--- config.mk ---
export PLATFORM = asap7
export DESIGN_NAME = mcb_burst_engine
export DESIGN_NICKNAME = d
export VERILOG_FILES = /design/src/rtl/mcb_burst_engine.sv
export SDC_FILE = /design/constraint.sdc
export NUM_CORES = 1
export LEC_CHECK = 0
export ABC_AREA = 0
export BUFFER_PORTS_ARGS = -buffer_cell BUFx2_ASAP7_75t_R
export CORE_MARGIN = 1
export CORE_UTILIZATION = 40
export CORNER = BC
export CTS_CLUSTER_DIAMETER = 25
export DETAILED_ROUTE_END_ITERATION = 6
export PLACE_DENSITY_LB_ADDON = 0.08
export SLEW_MARGIN = 15
export SYNTH_ARGS = -nofsm -noshare
export SYNTH_HDL_FRONTEND = slang
export SYNTH_SLANG_ARGS = --single-unit
--- constraint.sdc ---
# times in ps, capacitances in fF
create_clock -name USER_CLK -period 210 [get_ports USER_CLK]
set_input_delay 42 -clock USER_CLK [delete_from_list [all_inputs] [get_ports USER_CLK]]
set_output_delay 42 -clock USER_CLK [all_outputs]
set_load 1 [all_outputs]
--- src/rtl/mcb_burst_engine.sv ---
// rtl/mcb_burst_engine.sv - burst sequencer between a user datapath and one MCB port (cmd/wr/rd FIFOs)
// Optional read-stall timeout is compiled in with `define MCB_BURST_TIMEOUT_EN.
module mcb_burst_engine #(
  parameter int DATA_WIDTH     = 32,
  parameter int BURST_LEN      = 16,
  parameter int ADDR_WIDTH     = 30,
  parameter int TIMEOUT_CYCLES = 1024
) (
  input  logic                    USER_CLK,
  input  logic                    RST_N,
  input  logic                    CALIB_DONE,
  input  logic                    REQ_VALID,
  output logic                    REQ_READY,
  input  logic                    REQ_WRITE,
  input  logic [ADDR_WIDTH-1:0]   REQ_ADDR,
  input  logic                    WIN_VALID,
  output logic                    WIN_READY,
  input  logic [DATA_WIDTH-1:0]   WIN_DATA,
  output logic                    ROUT_VALID,
  input  logic                    ROUT_READY,
  output logic [DATA_WIDTH-1:0]   ROUT_DATA,
  output logic                    CMD_EN,
  output logic [2:0]              CMD_INSTR,
  output logic [5:0]              CMD_BL,
  output logic [ADDR_WIDTH-1:0]   CMD_ADDR,
  input  logic                    CMD_FULL,
  output logic                    WR_EN,
  output logic [DATA_WIDTH-1:0]   WR_DATA,
  output logic [DATA_WIDTH/8-1:0] WR_MASK,
  input  logic                    WR_FULL,
  input  logic                    WR_UNDERRUN,
  input  logic                    WR_ERROR,
  output logic                    RD_EN,
  input  logic [DATA_WIDTH-1:0]   RD_DATA,
  input  logic                    RD_EMPTY,
  input  logic                    RD_OVERFLOW,
  input  logic                    RD_ERROR,
  output logic                    BUSY,
  output logic                    DONE,
  output logic                    ERR,
  output logic                    TIMEOUT
);

  localparam int LSB = $clog2(DATA_WIDTH / 8);
  localparam logic [ADDR_WIDTH-1:0] ADDR_MASK = ~ADDR_WIDTH'((1 << LSB) - 1);
  localparam logic [6:0] LAST = 7'(BURST_LEN - 1);
  // An illegal parameter set leaves the engine permanently unready rather than issuing malformed bursts.
  localparam bit CFG_OK = (DATA_WIDTH == 32 || DATA_WIDTH == 64 || DATA_WIDTH == 128) &&
                          (BURST_LEN >= 1) && (BURST_LEN <= 64) && (TIMEOUT_CYCLES >= 1);

  typedef enum logic [2:0] {S_IDLE, S_WR_FILL, S_WR_CMD, S_RD_CMD, S_RD_DRAIN} state_t;

  state_t                  state, state_nx;
  logic [6:0]              cnt;
  logic [ADDR_WIDTH-1:0]   addr_q;
  logic [5:0]              bl_q;
  logic [2:0]              instr_q;
  logic                    ready_q;
  logic                    done_q, done_nx;
  logic                    err_q;
  logic                    accept, wr_beat, rd_beat, cmd_go, tmo_hit;

  assign accept  = (state == S_IDLE) & CALIB_DONE & ready_q & CFG_OK & REQ_VALID;
  assign wr_beat = (state == S_WR_FILL) & WIN_VALID & ~WR_FULL;
  assign rd_beat = (state == S_RD_DRAIN) & ~RD_EMPTY & ROUT_READY;
  assign cmd_go  = ((state == S_WR_CMD) | (state == S_RD_CMD)) & ~CMD_FULL;

  // Next-state and per-state handshake outputs.
  always_comb begin
    state_nx   = state;
    done_nx    = 1'b0;
    REQ_READY  = 1'b0;
    WIN_READY  = 1'b0;
    WR_EN      = 1'b0;
    CMD_EN     = 1'b0;
    ROUT_VALID = 1'b0;
    RD_EN      = 1'b0;
    case (state)
      S_IDLE: begin
        REQ_READY = CALIB_DONE & ready_q & CFG_OK;
        if (accept) state_nx = REQ_WRITE ? S_WR_FILL : S_RD_CMD;
      end
      S_WR_FILL: begin
        WIN_READY = ~WR_FULL;
        WR_EN     = wr_beat;
        if (wr_beat && cnt == LAST) state_nx = S_WR_CMD;
      end
      S_WR_CMD: begin
        CMD_EN = cmd_go;
        if (cmd_go) begin
          done_nx  = 1'b1;
          state_nx = S_IDLE;
        end
      end
      S_RD_CMD: begin
        CMD_EN = cmd_go;
        if (cmd_go) state_nx = S_RD_DRAIN;
      end
      S_RD_DRAIN: begin
        ROUT_VALID = ~RD_EMPTY;
        RD_EN      = rd_beat;
        if ((rd_beat && cnt == LAST) || tmo_hit) begin
          done_nx  = 1'b1;
          state_nx = S_IDLE;
        end
      end
      default: state_nx = S_IDLE;
    endcase
  end

  // State, beat counter, latched command fields, done pulse and sticky error.
  always_ff @(posedge USER_CLK) begin
    if (!RST_N) begin
      state   <= S_IDLE;
      cnt     <= 7'd0;
      addr_q  <= '0;
      bl_q    <= 6'd0;
      instr_q <= 3'b000;
      ready_q <= 1'b0;
      done_q  <= 1'b0;
      err_q   <= 1'b0;
    end else begin
      state   <= state_nx;
      ready_q <= 1'b1;
      done_q  <= done_nx;
      err_q   <= err_q | WR_UNDERRUN | WR_ERROR | RD_OVERFLOW | RD_ERROR | tmo_hit;
      if (state == S_IDLE) cnt <= 7'd0;
      else if (wr_beat || rd_beat) cnt <= cnt + 7'd1;
      if (accept) begin
        addr_q  <= REQ_ADDR & ADDR_MASK;
        bl_q    <= 6'(BURST_LEN - 1);
        instr_q <= REQ_WRITE ? 3'b000 : 3'b001;
      end
    end
  end

`ifdef MCB_BURST_TIMEOUT_EN
  localparam int TW = $clog2(TIMEOUT_CYCLES + 1);
  logic [TW-1:0] tcnt;
  logic          tmo_q;

  // Firing on the last idle count makes DONE/ERR/TIMEOUT visible exactly TIMEOUT_CYCLES after drain starts.
  assign tmo_hit = (state == S_RD_DRAIN) & ~rd_beat & (tcnt == TW'(TIMEOUT_CYCLES - 1));
  assign TIMEOUT = tmo_q;

  // Idle-cycle counter for the drain phase plus the sticky timeout flag.
  always_ff @(posedge USER_CLK) begin
    if (!RST_N) begin
      tcnt  <= '0;
      tmo_q <= 1'b0;
    end else begin
      if (state != S_RD_DRAIN || rd_beat) tcnt <= '0;
      else tcnt <= tcnt + 1'b1;
      if (tmo_hit) tmo_q <= 1'b1;
    end
  end
`else
  assign tmo_hit = 1'b0;
  assign TIMEOUT = 1'b0;
`endif

  assign CMD_INSTR = instr_q;
  assign CMD_BL    = bl_q;
  assign CMD_ADDR  = addr_q;
  assign WR_DATA   = WIN_DATA;
  assign WR_MASK   = '0;
  assign ROUT_DATA = RD_DATA;
  assign BUSY      = (state != S_IDLE);
  assign DONE      = done_q;
  assign ERR       = err_q;

endmodule

==> results.md, run 1 <==
- The flow ran to the end, and the final reports show no timing, DRC or antenna violations.
- The post-DP HPWL is 479 um.
- Relative to the synthesized area, the layout overhead comes to 14.3%.
- For this run the aggregate overflow at the end of global routing stands at 0.
- The die span in x is 11.1 um.
- The class of the worst hold path is in -> reg.
- The startpoint identified for the worst register-to-register timing path is state[0].
- The M4 wire length is 84 um.
- Setup violations remaining at the end of the flow were counted as 0.
- The final instance count without filler cells is 392.
- The net count reported at finish is 433.
- The routed length on M3 is 268 um.
- The boundary pin count is 225.
- The share of the cycle needed by the critical path after routing is 98.3%.
- The count of different cell masters after synthesis is 26.
- The critical path goes through BUFx3, BUFx3, OR2x6, OA33x2, OR4x1, XOR2x2, AND2x4.
- In this run the tightest slew margin relative to its limit is 83.9%.
- The wire length the detailed router placed on M2 is 246 um.
- The number of placement rows is 33.
- The reg-to-reg setup timing slack is 3 ps.
- The starting utilization of the core area is 41.1%.
- The core region is 80.8 um2.
- In this run the critical register-to-register path is captured at cnt[6].
- Signal routing reaches up to M6.
- Across the run, the number of max-cap violations was 0.
- The floorplan step defined a die boundary enclosing 124 um2.
- The clock skew after layout is 3.04 ps.
- In this run, the number of DRC markers left after iteration 0 of detailed routing was 41.
- The cell sitting at the root of the clock tree is a BUFx2_ASAP7_75t_R.
- STA classifies the critical path endpoint as a flip-flop.
- Entering global routing, the biggest net connects 34 pins.
- The number of global-route vias before repair is 2299.
- The first global-routing pass estimated 1040 um of wire.
- The number of fill cells in the layout is 470.
- On the critical path, the stage with the largest delay is an instance of DFFHQNx1_ASAP7_75t_R.
- The adder-cell area share of the yosys netlist is 0%.
- For the worst-skew pair, the clock arrives at the later sink with an insertion delay of 39 ps.
- Prior to clock tree synthesis, the placed netlist has a worst setup slack of 16.2 ps.
- The number of synthesis warnings is 1.
- In this run the cell area measured after placement is 35.5 um2.
- At the worst endpoint, the required time is 243 ps.
- The worst-case clock buffer depth is 2.
- The final standard cell utilization of the core is 47.0%.
- The final instance area is 38.0 um2.
- Counting flops and latches in the post-synthesis netlist gives 43.
- Once placement completed, the tool counted placed cells totaling 372.
- A synthesized cell averages 0.112 um2.
- The worst-case IR drop observed on VDD is 3.20 mV.
- For this run, the slowest stage of the critical path takes 45 ps.
- Based on the critical path, the design can be clocked at up to 4.84 GHz.
- Summing the areas of all xor and xnor instances in the mapped netlist gives 1.93% of the synthesized area.
- The simple-gate share of the synthesized area is 11.9%.
- The die extent in y is 11.1 um.
- The category of the critical setup timing path is reg -> reg.
- The endpoint of the worst hold-timing path is CMD_ADDR[2].
- The count of inserted antenna diode cells is 0.
- After detailed routing, the number of remaining DRC violations is 0.
- The total clock buffers created by CTS is 5.
- After detailed routing, the average wire length per cell comes to 1.69 um.
- The number of cells produced by synthesis is 297.
- The cell leakage power is 25.0 nW.
- The number of hold-slack violations in the final timing report is 0.
- The global placer's final weighted congestion is 0.509.
- The synthesized netlist occupies a cell area of 33.2 um2.
- The length in cells of the worst reg-to-reg path is 7.
- Power comes to 0.647 mW.
- For the pin with the worst max-slew slack, the measured transition is 51.6 ps.
- Along the worst path, the maximum fanout reaches 5.
- The final critical-path setup slack is 3.49 ps.
- The largest family of logic cells by synthesized area is buffers and inverters.
- Once detail routing completed, the nets flagged for antenna violations numbered 0.
- The H-tree depth is 2.
- For the worst setup path, the data arrival time is 239 ps.
- The clock transition at the registers of the reported paths is 30 ps.
- Buffers placed on the I/O ports in this run total 83.
- The power per cell area is 17000 nW/um2.
- The vias per cell is 6.04.
- The startpoint of the tightest hold check path is REQ_ADDR[2].
- The worst setup path is launched from a flip-flop.
- Counting I/O delays and the setup requirement, the final critical path takes 207 ps.
- Setup repair after global routing could not meet its margin everywhere.
- The final number of max-transition violations is 0.
- Counting instances, the worst hold path has a depth of 2.
- The sequential element share of the synthesized area is 37.7%.
- In the global route stage, overall resource usage came out at 6.51%.
- Across all layers, the routed design uses 2368 vias.
- The clock tree from TritonCTS is built.
- In the final layout, the share of cells above drive strength 1 is 50.6%.
- For this block, the routed nets add up to 664 um of wire.
- The clock net in this run drives a total of 43 sinks.
- Summing the areas of all compound-gate instances in the mapped netlist gives 21.8% of the synthesized area.
- Counting stages on the worst path, the most repeated cell is BUFx3_ASAP7_75t_R.
- The total iterations of the first detailed-routing run is 2.
[placed cells by master, fill, tap and decap left out, types with 3 or more instances in the layout]
cell and n:
AND3x4_ASAP7_75t_R 3, INVx1_ASAP7_75t_R 44, AO21x1_ASAP7_75t_R 32, XOR2x2_ASAP7_75t_R 3, NOR2x1_ASAP7_75t_R 5, AND3x1_ASAP7_75t_R 5, DFFHQNx1_ASAP7_75t_R 42, OR4x1_ASAP7_75t_R 4
OR2x2_ASAP7_75t_R 3, OA211x2_ASAP7_75t_R 29, BUFx2_ASAP7_75t_R 88, BUFx3_ASAP7_75t_R 18, BUFx6f_ASAP7_75t_R 4, TIELOx1_ASAP7_75t_R 11, NAND2x1_ASAP7_75t_R 6, OR3x1_ASAP7_75t_R 3
AND2x2_ASAP7_75t_R 7
[sequential cells by signal, indices dropped and copies added (netlist names)]
name,count
ready_q,1
cnt,7
CMD_INSTR,1
ERR,1
state,3
CMD_BL,1
DONE,1
CMD_ADDR,28
[cell type report]
class / count / area (um2) / area share, %
Clock buffer: 8 / 0.671 / 1.76
Multi-Input combinational cell: 116 / 12.3 / 32.4
Inverter: 44 / 1.92 / 5.06
Sequential cell: 43 / 12.6 / 33.0
Tie cell: 11 / 0.481 / 1.27
Timing Repair Buffer: 104 / 8.14 / 21.4
Tap cell: 66 / 1.92 / 5.06
[power breakdown]
part	switching (mW)	leakage, nW	total (mW)	internal [mW]
Combinational	0.0666	17.5	0.152	0.0851
Clock	0.100	0.435	0.161	0.0612
Sequential	0.00520	7.07	0.334	0.329
Total	0.172	25.0	0.647	0.476
[metal layers]
layer  GRT usage [%]  vias up
M6             0.731        0
M1                 -      926
M4              4.05      145
M7                 0        -
M3              10.8      157
M2              13.8     1116
M5              3.36       24
[critical path, delay by kind of cell (launching register included)]
kind,cells,cell delay (ps)
compound gates,1,31
flops,1,45
buf+inv,2,33
simple gates,3,64
xor+xnor,1,26
[synthesized netlist by cell type]
master	number	area (um2)
AND3x1_ASAP7_75t_R	8	0.700
OR4x1_ASAP7_75t_R	4	0.408
AO21x1_ASAP7_75t_R	32	2.80
AND4x1_ASAP7_75t_R	1	0.102
AND2x2_ASAP7_75t_R	8	0.700
INVx1_ASAP7_75t_R	44	1.92
TIELOx1_ASAP7_75t_R	1	0.0437
BUFx3_ASAP7_75t_R	4	0.350
DFFHQNx1_ASAP7_75t_R	43	12.5
BUFx6f_ASAP7_75t_R	1	0.146
OR3x1_ASAP7_75t_R	3	0.262
XNOR2x2_ASAP7_75t_R	1	0.160
NOR3x1_ASAP7_75t_R	1	0.160
OA21x2_ASAP7_75t_R	2	0.204
NAND2x1_ASAP7_75t_R	6	0.525
AOI21x1_ASAP7_75t_R	2	0.233
OA33x2_ASAP7_75t_R	1	0.146
BUFx2_ASAP7_75t_R	88	6.42
OA211x2_ASAP7_75t_R	29	3.38
OR2x2_ASAP7_75t_R	4	0.350
OAI21x1_ASAP7_75t_R	2	0.233
AO32x1_ASAP7_75t_R	2	0.233
AND2x4_ASAP7_75t_R	1	0.146
XOR2x2_ASAP7_75t_R	3	0.481
NAND3x1_ASAP7_75t_R	1	0.160
NOR2x1_ASAP7_75t_R	5	0.437
[what timing repair did]
item                                    CTS  global route
pin swaps                                 1             6
setup buffers                             5             7
hold buffers                              0             0
endpoints found under the setup margin    2             4
resized for setup                         8             8
[cells by family (layout without fill, tap and decap cells)]
kind of cell    after synthesis  in the layout
compound gates               70             70
xor+xnor                      4              4
buf+inv                     137            156
flops                        43             43
other cells                   1             11
simple gates                 42             42
[metrics by stage]
stage,TNS [ps],hold WS (ps)
after floorplan,0,32.8
after global placement,0,37.6
after detailed placement,0,38.0
after CTS,0,18.6
after global routing,-2.84,16.0
final,0,18.4
[how the worst max path moves through the flow]
stage / start / to / slack, ps / depth (start not counted)
global route: state[0] / WR_EN / -2 / 5
finish: state[0] / cnt[6] / 3 / 7
detailed placement: state[2] / cnt[6] / 16 / 5
floorplan: state[0] / cnt[6] / 21 / 6
global placement: state[2] / cnt[6] / 15 / 5
CTS: state[0] / cnt[6] / 0.3 / 7
(Power assumes the default switching activity.)
==> run 2: changes to the inputs <==
--- a/config.mk
+++ b/config.mk
@@ -5,7 +5,7 @@
 export SDC_FILE = /design/constraint.sdc
 export NUM_CORES = 1
 export LEC_CHECK = 0
-export ABC_AREA = 0
+export ABC_AREA = 1
 export BUFFER_PORTS_ARGS = -buffer_cell BUFx2_ASAP7_75t_R
 export CORE_MARGIN = 1
 export CORE_UTILIZATION = 40
==> constraint.sdc (replaced) <==
# times in ps, capacitances in fF
create_clock -name USER_CLK -period 233 [get_ports USER_CLK]
set_input_delay 46.6 -clock USER_CLK [delete_from_list [all_inputs] [get_ports USER_CLK]]
set_output_delay 46.6 -clock USER_CLK [all_outputs]
set_load 1 [all_outputs]
==> results.md, run 2 <==
- The flow ran to the end, and the final reports show no timing, DRC or antenna violations.
- The cell count along the critical path is 6.
- The repair_antennas step left the layout with diodes totalling 0.
- The clock insertion delay at the later pin of the skew report is 39 ps.
- The critical path's largest stage delay is 44 ps.
- The flop and latch count out of synthesis is 43.
- VDD sags by at most 3.20 mV.
- For this configuration, the core starts out at a cell density of 41.7%.
- The accumulated negative setup slack is 0 ps.
- The area occupied by multi-input gates is 12.5 um2.
- Combinational logic is responsible for 19.3% of the overall power.
- Max-cap violations in this run came to 0.
- The cell-internal power is 0.422 mW.
- Compared with the post-synthesis result, the final layout area differs by 10.2%.
- The time the worst path needs with I/O delays and setup is 222 ps.
- After synthesis, the mean cell area works out to 0.113 um2.
- The per-cell routed wire length is 1.58 um.
- For this run, the number of Yosys warnings is 1.
- The total of endpoints with negative setup slack in the final report is 0.
- The floorplan step set the die width to 11.2 um.
- The synthesized-area fraction occupied by xor and xnor cells is 0%.
- The fraction of synthesis flops using an asynchronous set or reset pin is 0%.
- The final instance count without filler cells is 393.
- The die covers 126 um2.
- The H-tree depth is 2.
- Along the worst path, the maximum fanout reaches 5.
- Based on the critical path, the design can be clocked at up to 4.51 GHz.
- The startpoint identified for the worst register-to-register timing path is state[2].
- The final number of max-transition violations is 0.
- The worst-case clock buffer depth is 2.
- The flip-flop count of the largest register, all copies and words added is 28.
- The number of hold-slack violations in the final timing report came to 0.
- After clock tree synthesis, the clock-pin slew on the worst setup and hold paths is 29 ps.
- The cell chosen for the clock root is BUFx2_ASAP7_75t_R.
- The power spent charging and discharging nets is 0.144 mW.
- The routed layout has 2228 vias.
- After detailed routing, the number of vias per cell comes to 5.67.
- The number of global-route vias before repair is 2181.
- The kind of capture point of the worst setup path is an output port.
- In the synthesized netlist, the cells that appear most often are BUFx2_ASAP7_75t_R (84), OA21x2_ASAP7_75t_R (59), INVx1_ASAP7_75t_R (49), DFFHQNx1_ASAP7_75t_R (43).
- Headroom to the max-slew limit came out at 78.9%.
- Tracing the worst setup path back leads to its startpoint at state[0].
- The die is 11.2 um tall.
- The post-detailed-route DRC marker count is 0.
- The library cell used most frequently in the layout, excluding fill and tap cells, is BUFx2_ASAP7_75t_R.
- The wire length of the first global-routing pass is 959 um.
- Net switching is 25.4% of the power.
- The total global routing track utilization is 6.01%.
- The clock tree from TritonCTS is built.
- The number of buffers and inverters on the critical path is 3.
- The clock skew after layout is 3.49 ps.
- In the layout the commonest cells are BUFx2_ASAP7_75t_R (90), OA21x2_ASAP7_75t_R (59), INVx1_ASAP7_75t_R (49).
- The number of clock sinks is 43.
- Entering global routing, the biggest net connects 34 pins.
- The global placer's final weighted congestion is 0.502.
- Sorting the synthesized cells by area gives the leading types as DFFHQNx1_ASAP7_75t_R (37%), BUFx2_ASAP7_75t_R (18%), OA21x2_ASAP7_75t_R (18%).
- The most frequently used flop master after synthesis is DFFHQNx1_ASAP7_75t_R.
- STA classifies the critical path startpoint as a flip-flop.
- In this run, CTS created clock tree buffers numbering 5.
- The slowest stage of the critical path belongs to the cell DFFHQNx1_ASAP7_75t_R.
- In this run the power density over the cells is 15100 nW/um2.
- DFFHQNx1_ASAP7_75t_R takes more of the synthesized area than any other cell.
- The adder-cell area share of the yosys netlist is 0%.
- The signal on the critical path passes through BUFx6f, NAND2x1, NOR2x1, NAND3x1, INVx1, BUFx2.
- Across all register-to-register paths, the minimum setup slack is 18 ps.
- Synthesis instantiated 23 different standard cells from the library.
- For the worst flop-to-flop path, the logic depth is 8.
- The simple-gate share of the synthesized area is 13.6%.
- The class of the worst hold path is in -> reg.
- The net count reported at finish is 434.
- Yosys instantiated no cell more often than BUFx2_ASAP7_75t_R.
- The number of placed instances with taps included is 379.
- The sequential element share of the synthesized area is 36.8%.
- The critical path is of the reg -> out type.
- Setup repair after global routing left no endpoint under its margin.
- By area, the combinational part of the netlist is dominated by buffers and inverters.
- The worst path uses 95.1% of the clock period.
- In this run, the number of DRC markers left after iteration 0 of detailed routing was 27.
- The fraction of final layout cells with drive strength greater than 1 is 52.9%.
- The detail route stage leaves a number of antenna-violating nets equal to 0.
- The number of buffers inserted by hold repair at cts is 0.
- The core outline area is 81.8 um2.
- After floorplanning, the core was divided into 33 placement rows.
- Wires add up to 622 um.
- At the worst endpoint, the required time is 186 ps.
- The boundary pin count is 225.
- The total overflow left after global routing is 0.
- The analysis attributes to cell leakage a power of 23.0 nW.
- The post-DP HPWL is 488 um.
- The sequential share of power is 52.7%.
- The data arrival time of the critical path is 175 ps.
- The capturing point of the worst reg2reg path is CMD_ADDR[5].
- The clock network accounts for 27.9% of the total power.
- The number of cells produced by synthesis is 303.
- Broken down by cell family, the worst path's largest delay share belongs to simple AND/OR/NAND/NOR gates.
- The mapped cell area is 34.1 um2.
- After filler insertion, the fill cell instance count of the layout stands at 469.
- Input and output buffers added on the ports amount to 83.
- Following the worst setup path forward leads to its endpoint at RD_EN.
- The pre-antenna-repair detailed-routing pass consisted of 2 iterations.
- The area share of the largest cell type after synthesis is 36.8%.
- The compound-gate portion of the synthesized area is 23.0%.
- In the final layout, flip-flops and latches occupy 12.5 um2.
- The transition time at the pin with the least slew margin is 67.4 ps.
## run 2: worst register-to-register path, stage delays in order (launching register included)
cell and delay (ps):
DFFHQNx1_ASAP7_75t_R 53, NAND2x2_ASAP7_75t_R 23, NOR2x2_ASAP7_75t_R 17, INVx4_ASAP7_75t_R 9
NOR2x2_ASAP7_75t_R 9, NAND2x2_ASAP7_75t_R 21, INVx1_ASAP7_75t_R 30, BUFx3_ASAP7_75t_R 30
OA21x2_ASAP7_75t_R 23
## run 2: routing by layer
metal	track usage (%)	vias up	routed length, um
M6	1.18	4	9
M3	9.98	114	237
M4	3.23	157	71
M7	0	-	0
M5	3.82	24	70
M1	-	892	-
M2	12.3	1037	233
## run 2: final cells by class
type | count | area share (%)
Multi-Input combinational cell | 120 | 33.1
Clock buffer | 8 | 1.98
Timing Repair Buffer | 94 | 19.0
Tie cell | 11 | 1.28
Inverter | 51 | 6.13
Sequential cell | 43 | 33.4
Tap cell | 66 | 5.12
## run 2: worst min-delay path by stage
| stage | from | end | cells after the start |
|---|---|---|---|
| 2_1_floorplan | CMD_INSTR[0] | CMD_INSTR[0] | 1 |
| 3_3_place_gp | CMD_INSTR[0] | CMD_INSTR[0] | 1 |
| 3_5_place_dp | CMD_INSTR[0] | CMD_INSTR[0] | 1 |
| 4_1_cts | REQ_WRITE | CMD_INSTR[0] | 3 |
| 5_1_grt | REQ_WRITE | CMD_INSTR[0] | 3 |
| 6_report | REQ_WRITE | CMD_INSTR[0] | 3 |
## run 2: power groups by stage
stage          clock network [mW]  logic (mW)  registers (mW)
2_1_floorplan                   0       0.103           0.309
3_3_place_gp                    0       0.108           0.310
3_5_place_dp                    0       0.108           0.310
4_1_cts                     0.163       0.109           0.298
5_1_grt                     0.169       0.116           0.299
6_report                    0.158       0.109           0.298
## run 2: what timing repair did
action | CTS | global route
resized for setup | 0 | 1
pin swaps | 0 | 1
endpoints found under the setup margin | 1 | 1
setup buffers | 1 | 5
## run 2: cell families after synthesis
family	count (synthesis)
buffers and inverters	139
AO/OA/AOI/OAI	75
AND/OR/NAND/NOR	45
flip-flops	43
other	1
## run 2: metrics by stage
step	hold slack (ps)	utilization [%]	cell area (um2)	worst slack (ps)	power, mW
after floorplan	35.1	-	34.5	45.5	0.412
after global placement	36.0	44.3	36.2	15.8	0.417
after detailed placement	36.8	44.3	36.2	16.3	0.417
after CTS	22.9	45.3	37.1	5.19	0.570
after global routing	21.8	45.9	37.6	1.78	0.585
final	24.2	45.9	37.6	11.4	0.566
==> run 3: changes to the inputs <==
--- a/config.mk
+++ b/config.mk
@@ -7,6 +7,7 @@
 export LEC_CHECK = 0
 export ABC_AREA = 1
 export BUFFER_PORTS_ARGS = -buffer_cell BUFx2_ASAP7_75t_R
+export CORE_ASPECT_RATIO = 1.1
 export CORE_MARGIN = 1
 export CORE_UTILIZATION = 40
 export CORNER = BC
==> results.md, run 3 (synthesis results as in run 2) <==
- The flow ran to the end, and the final reports show no timing, DRC or antenna violations.
- Based on the critical path, the design can be clocked at up to 4.61 GHz.
- The final instance count without filler cells is 390.
- The total overflow left after global routing is 0.
- The number of violations of the max-capacitance limit is 0.
- After layout, the worst path uses 93.2% of the clock period.
- The total of endpoints with negative setup slack in the final report is 0.
- The wire length the detailed router placed on M2 is 226 um.
- The required arrival time at the worst endpoint is 186 ps.
- The kind of capture point of the worst setup path is an output port.
- The setup check on the worst reg-to-reg path leaves a slack of 26 ps.
- The number of hold-slack violations in the final timing report is 0.
- The category of the critical setup timing path is reg -> out.
- The violation count after the first detailed-route iteration is 40.
- In this run the critical register-to-register path is launched from state[2].
- Signal routing reaches up to M6.
- The total iterations of the first detailed-routing run is 3.
- The final number of max-transition violations is 0.
- The vias per cell is 5.71.
- Along the worst hold path, the cell count comes to 3.
- The repair_antennas step left the layout with diodes totalling 0.
- The worst setup path is launched from a flip-flop.
- Across all hold checks on the routed design, the worst slack comes to 24.7 ps.
- TritonCTS built the clock tree.
- From synthesis to final layout, the design area changed by 8.12%.
- Clock-pin slew was measured on the worst setup and hold paths at 27 ps.
- The post-CTS repair timing setup buffer count is 0.
- The count of buffers added on input and output ports is 83.
- In this design, the stage delay of the slowest critical-path cell is 50 ps.
- Of the cells placed in the final design, the portion with a size suffix greater than 1 is 51.9%.
- The area taken by flip-flops and latches is 12.5 um2.
- Of all nets on the critical path, the largest fanout is 3.
- The tree is rooted in a BUFx2_ASAP7_75t_R.
- The number of global-route vias before repair was 2228.
- In this run, CTS created clock tree buffers numbering 5.
- The class of the worst hold path is in -> reg.
- The M4 wire length is 72 um.
- Wires add up to 630 um.
- The global placer's final weighted congestion is 0.506.
- The routed length on M3 is 253 um.
- The length in cells of the worst reg-to-reg path is 8.
- The later pin in the worst-skew pair is clocked with a latency of 39 ps.
- The data arrival time of the critical path is 170 ps.
- The number of buffers inserted by hold repair at cts is 0.
- The die span in x is 10.8 um.
- Post-CTS repair changed the size of 0 cells.
- The worst register-to-register path ends at CMD_ADDR[17].
- The pin count of the biggest net entering global routing is 34.
- In the layout the commonest cells are BUFx2_ASAP7_75t_R (89), OA21x2_ASAP7_75t_R (59), INVx1_ASAP7_75t_R (49).
- Among all stages on the critical path, the largest delay is contributed by DFFHQNx1_ASAP7_75t_R.
- After detailed routing, the number of remaining DRC violations is 0.
- Summed over all cells, the static leakage comes to 21.8 nW.
- The flip-flop count of the largest register, all copies and words added is 28.
- Across the VDD grid, the largest voltage drop is 3.02 mV.
- The first global-routing pass estimated 965 um of wire.
- CTS built an H-tree with a depth of 2.
- The net count reported at finish is 428.
- The die extent in y is 11.7 um.
- The library cell used most frequently in the layout, excluding fill and tap cells, is BUFx2_ASAP7_75t_R.
- The critical path goes through NAND2x1, NOR2x1, NAND3x1, INVx1, BUFx2.
- The post-DP HPWL is 486 um.
- The boundary pin count is 225.
- In the final layout, the multi-input gates occupy 12.5 um2.
- The cell family contributing the most delay on the critical path is simple AND/OR/NAND/NOR gates.
- Together, buffers and inverters on the worst path number 2.
- The layout has 485 filler cells.
- In this run the most critical hold path is launched from REQ_WRITE.
- The number of clock sinks is 43.
- On the final layout, the worst clock skew is 2.86 ps.
- Setup repair after global routing left no endpoint under its margin.
- The number of placement rows is 35.
- Dividing total power by cell area gives a power density of 14400 nW/um2.
- In this run, placement finished with an instance count of 383.
- No sink is reached through more buffers than the 2 on the longest clock path.
- For this block, the via count after detailed routing is 2225.
- The total global routing track utilization is 6.07%.
- The residual antenna-violating net count after detailed routing is 0.
- The per-cell routed wire length is 1.62 um.
- The headroom to the max-slew limit is 78.4%.
- The starting utilization of the core area is 41.3%.
- Counting I/O delays and the setup requirement, the final critical path takes 217 ps.
- The core region is 82.7 um2.
- At the pin with the least slew margin, the transition time is 69.1 ps.
- The worst hold path terminates at CMD_INSTR[0].
- The accumulated negative setup slack is 0 ps.
- The floorplan die area is 126 um2.
-- run 3: cell types whose count changed in the layout (fill, tap and decap cells not counted) --
cell / previous run / this run
BUFx3_ASAP7_75t_R: 9 / 4
BUFx12_ASAP7_75t_R: 1 / 0
BUFx2_ASAP7_75t_R: 90 / 89
BUFx6f_ASAP7_75t_R: 2 / 1
INVx3_ASAP7_75t_R: 1 / 2
-- run 3: area by class of cell --
cell class,instances,area share (%)
tie,11,1.30
clock buffer,6,1.19
sequential,43,34.0
clock inverter,1,0.198
multi-input combinational,120,33.8
tap,70,5.54
inverter,51,6.25
timing repair buffer,88,17.8
-- run 3: metrics by stage --
stage / total power, mW / cell area (um2) / utilization [%] / setup WS (ps)
CTS: 0.537 / 36.9 / 44.6 / 13.5
detailed placement: 0.418 / 36.4 / 44.0 / 26.4
finish: 0.531 / 36.9 / 44.6 / 15.9
global placement: 0.418 / 36.4 / 44.0 / 25.8
global route: 0.550 / 36.9 / 44.6 / 7.46
floorplan: 0.412 / 34.5 / - / 45.5
-- run 3: how the worst max path moves through the flow --
| stage | start | to | slack, ps | depth (start not counted) |
|---|---|---|---|---|
| finish | state[1] | RD_EN | 16 | 5 |
| global route | state[2] | WR_EN | 7 | 5 |
| CTS | state[1] | RD_EN | 13 | 5 |
| global placement | state[2] | CMD_ADDR[18] | 26 | 8 |
| floorplan | state[2] | CMD_ADDR[10] | 46 | 9 |
| detailed placement | state[2] | CMD_ADDR[17] | 26 | 8 |
-- run 3: routing by layer --
layer  up-vias  global-route usage [%]
M1         879                       -
M6           0                   0.783
M2        1036                    11.8
M7           -                       0
M4         158                    3.21
M3         128                    10.7
M5          24                    4.01
-- run 3: worst register-to-register path: cells and delay by family, from the launching register on --
kind,cells,stage delay (ps)
buf+inv,2,40
flops,1,53
compound gates,2,48
simple gates,4,59
-- run 3: power breakdown --
group          total [mW]  switching [mW]  internal (mW)
sequential          0.299         0.00467          0.294
combinational       0.107          0.0503         0.0569
clock               0.125          0.0877         0.0371
